## config.mk

```make
export PLATFORM = ihp-sg13g2
export DESIGN_NAME = elastic_pipe_reg
export DESIGN_NICKNAME = d
export VERILOG_FILES = /design/src/rtl/elastic_pipe_reg.sv
export SDC_FILE = /design/constraint.sdc
export NUM_CORES = 1
export LEC_CHECK = 0
export ABC_CLOCK_PERIOD_IN_PS = 1000
export BUFFER_PORTS_ARGS = -buffer_cell sg13g2_buf_2
export CORE_MARGIN = 20
export CORE_UTILIZATION = 30
export CTS_BUF_LIST = sg13g2_buf_2
export DETAILED_ROUTE_END_ITERATION = 16
export SLEW_MARGIN = 20
export SYNTH_ARGS = -nofsm -noshare
export SYNTH_HDL_FRONTEND = slang
export SYNTH_SLANG_ARGS = --single-unit
```

## constraint.sdc

```tcl
create_clock -name clk -period 1 [get_ports clk]
set_input_delay 0.2 -clock clk [delete_from_list [all_inputs] [get_ports clk]]
set_output_delay 0.2 -clock clk [all_outputs]
set_load 0.03 [all_outputs]
```

## src/rtl/elastic_pipe_reg.sv

```systemverilog
// ---------------------------------------------------------------------------
// elastic_pipe_reg
//
// Valid/ready pipeline register built as a two-entry skid buffer. Messages
// accepted on the enq side come out on the deq side in FIFO order, with one
// cycle of latency. The block sustains one message per cycle.
//
// Both handshake outputs (enq_rdy, deq_val) depend only on the state
// register. This breaks the combinational ready chain between neighbouring
// pipeline stages, and no enq_* input reaches a deq_* output in the same
// cycle.
//
// Parameters:
//   p_nbits      message width in bits
//
// Ports:
//   clk          clock; all state updates on posedge
//   reset        synchronous, active-high; empties the buffer in one cycle
//   enq_val      producer has a valid message
//   enq_rdy      block can accept a message this cycle (registered)
//   enq_msg      incoming message
//   deq_val      block presents a valid message (registered)
//   deq_rdy      consumer accepts this cycle
//   deq_msg      outgoing message, always the oldest held entry
//   stall_count  (only with ELASTIC_PIPE_REG_STALL_CNT_EN) saturating count
//                of cycles with enq_val high while enq_rdy is low
//
// Build option:
//   `define ELASTIC_PIPE_REG_STALL_CNT_EN adds the stall_count port and its
//   counter. Without the macro the port and the counter are absent, and the
//   rest of the behaviour is unchanged.
// ---------------------------------------------------------------------------
module elastic_pipe_reg #(
    parameter int p_nbits = 8
) (
    input  logic               clk,
    input  logic               reset,
    input  logic               enq_val,
    output logic               enq_rdy,
    input  logic [p_nbits-1:0] enq_msg,
    output logic               deq_val,
    input  logic               deq_rdy,
    output logic [p_nbits-1:0] deq_msg
`ifdef ELASTIC_PIPE_REG_STALL_CNT_EN
    ,
    output logic [31:0]        stall_count
`endif
);

    typedef enum logic [1:0] {
        EMPTY = 2'd0,
        ONE   = 2'd1,
        TWO   = 2'd2
    } state_t;

    state_t state;
    state_t state_next;

    // main_reg is the head of the queue and always drives deq_msg.
    // skid_reg holds the second entry only while the state is TWO.
    logic [p_nbits-1:0] main_reg;
    logic [p_nbits-1:0] skid_reg;

    logic enq_fire;
    logic deq_fire;
    logic load_main_enq;
    logic load_main_skid;
    logic load_skid;

    assign enq_rdy  = (state != TWO);
    assign deq_val  = (state != EMPTY);
    assign deq_msg  = main_reg;

    assign enq_fire = enq_val && enq_rdy;
    assign deq_fire = deq_val && deq_rdy;

    // State register: the only reset flop in the datapath control.
    always_ff @(posedge clk) begin
        if (reset) begin
            state <= EMPTY;
        end else begin
            state <= state_next;
        end
    end

    // Next state and data-register load enables.
    always_comb begin
        state_next     = state;
        load_main_enq  = 1'b0;
        load_main_skid = 1'b0;
        load_skid      = 1'b0;

        case (state)
            EMPTY: begin
                if (enq_fire) begin
                    load_main_enq = 1'b1;
                    state_next    = ONE;
                end
            end
            ONE: begin
                if (enq_fire && deq_fire) begin
                    // Pass-through: the head leaves while the new message
                    // takes its place, so throughput stays at one per cycle.
                    load_main_enq = 1'b1;
                    state_next    = ONE;
                end else if (enq_fire) begin
                    load_skid  = 1'b1;
                    state_next = TWO;
                end else if (deq_fire) begin
                    state_next = EMPTY;
                end
            end
            TWO: begin
                // enq cannot fire here because enq_rdy is low.
                if (deq_fire) begin
                    load_main_skid = 1'b1;
                    state_next     = ONE;
                end
            end
            default: begin
                // Unused encoding recovers to a clean, empty buffer.
                state_next = EMPTY;
            end
        endcase
    end

    // Message storage is not reset; deq_msg is don't-care while deq_val is low.
    always_ff @(posedge clk) begin
        if (load_main_enq) begin
            main_reg <= enq_msg;
        end else if (load_main_skid) begin
            main_reg <= skid_reg;
        end
        if (load_skid) begin
            skid_reg <= enq_msg;
        end
    end

`ifdef ELASTIC_PIPE_REG_STALL_CNT_EN
    // Counts producer stalls, sticking at all-ones instead of wrapping.
    always_ff @(posedge clk) begin
        if (reset) begin
            stall_count <= 32'd0;
        end else if (enq_val && !enq_rdy && (stall_count != 32'hFFFF_FFFF)) begin
            stall_count <= stall_count + 32'd1;
        end
    end
`endif

endmodule

```

==> results_dict.tcl, run 1 <==
set metrics [dict create \
    status "finished, final reports clean" \
    fin_util_pct 37.9 \
    h-tree-depth 2 \
    clkLatencyLatePin_ps 200 \
    setup_viol 0 \
    ir_drop_v 0.00248 \
    cpMaxStageDelayCell "dfrbpq_1" \
    cap_violations 0 \
    fin_hold_ws_ps 117 \
    avgSynthCellArea_sq_um 19.8 \
    worst_pin_slew_ps 263 \
    swShare_pct 19.9 \
    timing.fmax_mhz 1080 \
    p_comb_share_pct 16.0 \
    pin_count 22 \
    grt_pass1_wl_microns 4740 \
    final_nets 143 \
    period_share_pct 92.9 \
    seqPwrFrac_pct 68.1 \
    crit_path_max_fanout 8 \
    cts.reportedPaths.clkPinSlew_ps 60 \
    num_vias 675 \
    postRouteAntennaNets 0 \
    n_tap_cell 0 \
    initial_core_util_pct 31.6 \
    hold_violations 0 \
    overflow 0 \
    synth.distinct_cells 18 \
    setup_tns_ps 0 \
    final_cells 131 \
    fin_ws_ps 71.0 \
    fin_crit_ps 929 \
    io_buffer_count 21 \
    hp-class "primary input to flop" \
    drive_above_1_share_pct 24.4 \
    cts.root.buffer_cell "buf_2" \
    yosys_warnings 1 \
    die-area_sq_mm 0.0133 \
    crit_path_cell_trace "nor2b_1 > and2_1 > buf_8 > mux2_1" \
    antenna_found_initial 0 \
    grt_pass1_vias 738 \
    nFillCells 346 \
    drt_pass1_iterations 2 \
    die_w_microns 115 \
    core_area_sq_mm 0.00538 \
    pwr-share-clk_pct 15.8 \
    gp_congestion 0.484 \
    grt_max_degree 9 \
    p_switching_mw 0.342 \
    slew_violations 0 \
    syn-cell-area_sq_mm 0.00170 \
    syn2layout_area_growth_pct 20.0 \
    critPathRequiredTime_ps 1080 \
    cts_hold_buf 0 \
    hpwl_microns 2460 \
    fp-row-count 19 \
    n_antenna_cell 0 \
    synth_seq_cells 18 \
    start_kind "flop" \
    cts.sinks 18 \
    p_per_area_mw_per_mm2 843 \
    drtIter0Drc 12 \
    routed_wl_microns 3040 \
    cts_buffer_depth 2 \
    wl_per_cell_microns 23.2 \
    internal_power_mw 1.38 \
    end_kind "flop" \
    critPathKind "flop to flop" \
    finClkSkew_ps 7.41 \
    synth_cells 86 \
    die_h_microns 115 \
    slew_headroom_pct 89.5 \
    cts_buffers 5 \
    crit_path_max_incr_delay_ps 240 \
    rsz0062_at_grt "false" \
    arrival_ps 1010 \
    p_leak_nw 217 \
    vias_per_cell 5.15 \
    tritoncts "done" \
    place_ws_ps 43.4 \
    grt.total_usage_pct 3.35 \
    dp_cells 124 \
    drv_fanout 0 \
    yosysSeqAreaShare_pct 51.9 \
    drc 0 \
]
## cell usage after synthesis (all sizes together)
master	count	area share, %
a21oi	1	0.53
or2	1	0.53
nand2b	6	3.2
nand3b	7	5.2
nor2	7	3.0
a22oi	3	1.9
mux2	15	16
inv	8	2.6
tiehi	1	0.43
and2	1	0.53
dfrbpq	18	52
buf	5	5.4
a221oi	5	4.3
o21ai	5	2.7
nor2b	3	1.8
## final timing paths
kind,start,endpoint,slack (ps),cells past startpoint
hold reg to reg,deq_msg[6],deq_msg[6],300,2
setup / recovery,state[0],skid_reg[2],70,4
hold / removal,reset,state[0],120,2
setup reg to reg,state[0],skid_reg[2],70,4
## timing repair
| action | 4_1_cts | 5_1_grt |
|---|---|---|
| pin swaps | 0 | 0 |
| endpoints found under the setup margin | 1 | 6 |
| endpoints found under the hold margin | 0 | 0 |
| setup buffers | 0 | 0 |
| resized for setup | 1 | 2 |
## worst max-delay path: cells and delay by family, from the launching register on
| kind | cells | cell delay, ps |
|---|---|---|
| muxes | 1 | 150 |
| buffers and inverters | 1 | 90 |
| and+or+nand+nor | 2 | 330 |
| DFF | 1 | 240 |
## power groups by stage
| stage | Sequential (mW) | Combinational, mW | Clock [mW] |
|---|---|---|---|
| 2_1_floorplan | 1.22 | 0.159 | 0 |
| 3_3_place_gp | 1.18 | 0.273 | 0 |
| 3_5_place_dp | 1.19 | 0.277 | 0 |
| 4_1_cts | 1.17 | 0.279 | 0.278 |
| 5_1_grt | 1.18 | 0.302 | 0.306 |
| 6_report | 1.17 | 0.276 | 0.272 |
## metrics by stage
step,area [sq um],power [mW]
after global placement,1980,1.46
after CTS,2040,1.73
after floorplan,1820,1.37
after global routing,2040,1.79
after detailed placement,1980,1.46
final,2040,1.72
## cell families after synthesis
group	after synthesis	share of synthesized area (%)
muxes	15	16.0
buffers and inverters	13	8.00
AOI/OAI and AO/OA	14	9.39
DFF	18	51.9
other	1	0.427
and+or+nand+nor	25	14.3
## cell usage in the layout, fill, tap and decap left out
cell and instances:
tiehi 18, inv_1 10, buf_8 1, or2_1 1
dfrbpq_1 17, nand3b_1 7, buf_1 2, mux2_1 15
nor2b_2 2, a22oi_1 3, buf_2 28, a21oi_1 1
o21ai_1 5, and2_1 1, nor2_1 7, nand2b_1 6
dfrbpq_2 1, a221oi_1 5, nor2b_1 1
## layer usage
metal | vias up | track usage, % | part of all wire (%) | wire (microns)
Metal2 | 293 | 9.10 | 58 | 1770
Metal5 | - | 0 | 0 | 0
Metal3 | 0 | 4.86 | 42 | 1270
Metal1 | 382 | - | - | -
Metal4 | 0 | 0 | 0 | 0
## area by class of cell
type	count	area, sq um	area share (%)
sequential	18	884	43.3
multi-input combinational	54	679	33.3
timing repair buffer	26	247	12.1
tie	18	131	6.41
clock buffer	5	45.4	2.22
inverter	8	43.5	2.14
clock inverter	2	10.9	0.534
Power figures use the tool's default switching activity.
==> inputs of run 2 (changes only) <==
- CORE_MARGIN: 20 -> 22
- RECOVER_POWER: not set -> 50
==> results_dict.tcl, run 2 (synthesized netlist as in run 1, its figures left out) <==
set metrics [dict create \
    pwr-share-clk_pct 15.6 \
    end_kind "output port" \
    crit_path_cell_trace "buf_1 > nor2b_2 > inv_1 > buf_2" \
    final_area_sq_mm 0.00205 \
    finClkSkew_ps 4.45 \
    routed_wl_microns 2870 \
    pin_count 22 \
    hpwl_microns 2380 \
    layout_commonest_cell "buf_2" \
    timing.fmax_mhz 1090 \
    grt_pass1_wl_microns 4490 \
    final_nets 149 \
    fp-row-count 19 \
    worst-path-buf-inv 3 \
    drv_fanout 0 \
    crit_path_max_incr_delay_ps 190 \
    n_tap_cell 0 \
    grt.total_usage_pct 3.06 \
    cts_hold_buf 0 \
    placed_area_sq_mm 0.00200 \
    syn2layout_area_growth_pct 20.6 \
    rsz0062_at_grt "false" \
    hold_violations 0 \
    cap_violations 0 \
    die-area_sq_mm 0.0142 \
    clkLatencyLatePin_ps 190 \
    drt_pass1_iterations 3 \
    grt_pass1_vias 741 \
    tritoncts "done" \
    die_w_microns 119 \
    swShare_pct 19.3 \
    core_area_sq_mm 0.00538 \
    p_switching_mw 0.328 \
    cts_buffer_depth 2 \
    cts.root.buffer_cell "buf_2" \
    h-tree-depth 2 \
    p_leak_nw 212 \
    crit_family "buffers and inverters" \
    period_share_pct 92.1 \
    wl_per_cell_microns 21.0 \
    io_buffer_count 21 \
    slew_violations 0 \
    p_per_area_mw_per_mm2 828 \
    p_comb_share_pct 15.7 \
    seqPwrFrac_pct 68.7 \
    arrival_ps 720 \
    drtIter0Drc 39 \
    drive_above_1_share_pct 16.1 \
    cpMaxStageDelayCell "dfrbpq_1" \
    critPathRequiredTime_ps 800 \
    cts.sinks 18 \
    ir_drop_v 0.00583 \
    grt_max_degree 8 \
    cts_buffers 5 \
    nFillCells 359 \
    worst_pin_slew_ps 213 \
    dp_cells 130 \
    fin_hold_ws_ps 121 \
    vias_per_cell 5.01 \
    start_kind "flop" \
    final_cells 137 \
    setup_viol 0 \
    antenna_found_initial 0 \
    critPathKind "flop to output port" \
    slew_headroom_pct 91.5 \
    hp-class "primary input to flop" \
    initial_core_util_pct 31.6 \
    fin_crit_ps 921 \
    n_antenna_cell 0 \
    gp_congestion 0.473 \
    postRouteAntennaNets 0 \
    crit_path_max_fanout 4 \
    internal_power_mw 1.37 \
    num_vias 686 \
    setup_tns_ps 0 \
    cts.reportedPaths.clkPinSlew_ps 60 \
    status "finished, final reports clean" \
    drc 0 \
    overflow 0 \
    die_h_microns 119 \
    layout_common_cells "19 x buf_2, 18 x tiehi, 18 x buf_1" \
]
[run 2: metrics by stage]
stage	util, %	power, mW	setup WS [ps]
finish	38.1	1.70	79.0
detailed placement	37.2	1.46	13.7
floorplan	-	1.37	162
global route	38.1	1.78	2.56
global placement	37.2	1.46	72.7
CTS	38.4	1.73	30.8
[run 2: layout make-up]
cell class	count	area, sq um	share of cell area (%)
Tie cell	18	131	6.37
Multi-Input combinational cell	54	679	33.1
Clock buffer	5	45.4	2.21
Timing Repair Buffer	32	258	12.6
Clock inverter	2	10.9	0.531
Inverter	8	43.5	2.12
Sequential cell	18	884	43.1
[run 2: worst reg2reg max path: cells and delay by family (launching register included)]
kind	cells	stage delay, ps
compound gates	2	360
buf+inv	2	220
flops	1	190
[run 2: routing by layer]
metal,up-vias,GRT usage (%),wire (microns)
Metal1,395,-,-
Metal2,287,8.74,1790
Metal3,4,4.11,1070
Metal4,0,0,8
Metal5,-,0,0
[run 2: power groups by stage]
stage                     sequential, mW  clock, mW  combinational [mW]
after floorplan                     1.22          0               0.159
after global placement              1.18          0               0.277
after detailed placement            1.18          0               0.280
after CTS                           1.17      0.276               0.283
after global routing                1.18      0.306               0.292
final                               1.17      0.264               0.267
[run 2: repair_timing]
action	CTS	global route
setup buffers	0	0
pin swaps	0	0
endpoints found under the setup margin	1	4
resized for setup	1	2
[run 2: path summary, 6_finish.rpt]
check	start	slack, ps	cells after the start	end
setup / recovery	state[0]	80	4	enq_rdy
hold / removal	reset	120	2	state[0]
setup reg to reg	state[0]	90	4	deq_msg[6]
hold reg to reg	deq_msg[5]	300	2	deq_msg[5]
==> inputs of run 3 (changes only) <==
- CORE_AREA: not set -> 22 22 85 88
- CORE_MARGIN: 22 -> not set
- CORE_UTILIZATION: 30 -> not set
- DIE_AREA: not set -> 0 0 107 110
- PLACE_DENSITY: not set -> 0.67
==> results_dict.tcl, run 3 (synthesized netlist as in run 1, its figures left out) <==
set metrics [dict create \
    layout_common_cells "19 x buf_2, 18 x tiehi, 17 x dfrbpq_1" \
    routed_wl_microns 2770 \
    wl_per_cell_microns 20.8 \
    critPathKind "flop to output port" \
    vias_per_cell 5.08 \
    final_nets 145 \
    drv_fanout 0 \
    fin_crit_ps 926 \
    crit_path_cell_trace "nor2b_2 > inv_1 > buf_2" \
    worst_pin_slew_ps 235 \
    grt_util_metal2_pct 9.76 \
    crit_path_max_incr_delay_ps 240 \
    gp_congestion 0.464 \
    cts.reportedPaths.clkPinSlew_ps 60 \
    drt_pass1_iterations 3 \
    layout_commonest_cell "buf_2" \
    drive_above_1_share_pct 16.5 \
    postRouteAntennaNets 0 \
    p_leak_nw 135 \
    cts.root.buffer_cell "buf_2" \
    n_tap_cell 0 \
    reg2reg_setup_slack_ps 80 \
    num_vias 676 \
    min_to "state[0]" \
    reg2regPathDepth 4 \
    hp-class "primary input to flop" \
    hold_depth 2 \
    place_ws_ps 9.64 \
    syn2layout_area_growth_pct 18.9 \
    grt.metal4_usage_pct 0 \
    setup_tns_ps 0 \
    period_share_pct 92.6 \
    busiest_layer "Metal2" \
    cpMaxStageDelayCell "dfrbpq_2" \
    hp-start "reset" \
    ir_drop_v 0.00581 \
    crit_path_max_fanout 7 \
    clkLatencyLatePin_ps 190 \
    core_area_sq_mm 0.00404 \
    hold_violations 0 \
    antenna_found_initial 0 \
    fp-row-count 17 \
    p_per_area_mw_per_mm2 838 \
    drc 0 \
    reg2reg_from "state[0]" \
    slew_headroom_pct 90.6 \
    grt_pass1_wl_microns 4330 \
    die-area_sq_mm 0.0118 \
    cts_buffer_depth 2 \
    fin_ws_ps 74.2 \
    grt.total_usage_pct 3.55 \
    h-tree-depth 2 \
    drtIter0Drc 22 \
    grt_max_degree 9 \
    start_kind "flop" \
    placed_area_sq_mm 0.00197 \
    critPathRequiredTime_ps 800 \
    rsz0062_at_grt "false" \
    final_area_sq_mm 0.00202 \
    timing.rr.end "deq_msg[6]" \
    status "finished, final reports clean" \
    grt_pass1_vias 735 \
    pin_count 22 \
    die_h_microns 110 \
    tritoncts "done" \
    gr-usage-metal3_pct 4.97 \
    slew_violations 0 \
    setup_viol 0 \
    hpwl_microns 2220 \
    end_kind "output port" \
    initial_core_util_pct 42.1 \
    arrival_ps 730 \
    finClkSkew_ps 6.09 \
    overflow 0 \
    timing.fmax_mhz 1080 \
    cts_setup_buffers 0 \
    final_cells 133 \
    cts.sinks 18 \
    total_power_mw 1.69 \
    cts_buffers 5 \
    n_antenna_cell 0 \
    die_w_microns 107 \
    cap_violations 0 \
    dp_cells 126 \
    io_buffer_count 21 \
]
-- run 3: changes by cell type in the layout (fill, tap and decap cells not counted) --
cell	before	now
buf_1	18	14
-- run 3: through the flow --
stage | hold slack (ps) | util, %
6_report | 125 | 50.0
4_1_cts | 120 | 50.2
3_3_place_gp | 290 | 48.8
2_1_floorplan | 253 | -
5_1_grt | 101 | 50.0
3_5_place_dp | 292 | 48.8
-- run 3: how the worst max path moves through the flow --
stage,start,to,slack [ps],depth (start not counted)
after floorplan,enq_val,skid_reg[0],160,5
after detailed placement,enq_val,skid_reg[5],10,4
after global placement,deq_rdy,deq_msg[6],30,4
final,state[1],enq_rdy,70,3
after CTS,state[1],enq_rdy,30,3
after global routing,state[0],deq_msg[3],1,4
-- run 3: per-layer routing --
metal / up-vias / wire length [microns]
Metal4: 0 / 11
Metal2: 289 / 1710
Metal1: 385 / -
Metal5: - / 0
Metal3: 2 / 1050
-- run 3: worst max-delay path, delay by kind of cell (launching register included) --
kind	cells	cell delay, ps
flip-flops	1	240
buffers and inverters	2	160
AND/OR/NAND/NOR	1	140
-- run 3: power by group --
part,internal [mW],switching (mW)
registers,1.13,0.0389
logic,0.135,0.130
clock network,0.105,0.156
-- run 3: final cells by class --
cell class	count	area, sq um
flip-flops and latches	18	884
multi-input cells	54	679
clock inverters	2	10.9
fillers	241	2020
inverters	8	43.5
tie cells	18	131
clock buffers	5	45.4
repair buffers	28	229
-- run 3: repair_timing --
| item | CTS | global route |
|---|---|---|
| endpoints found under the setup margin | 1 | 3 |
| cloned | 0 | 0 |
| resized for setup | 1 | 2 |
| hold buffers | 0 | 0 |
| pin swaps | 0 | 1 |
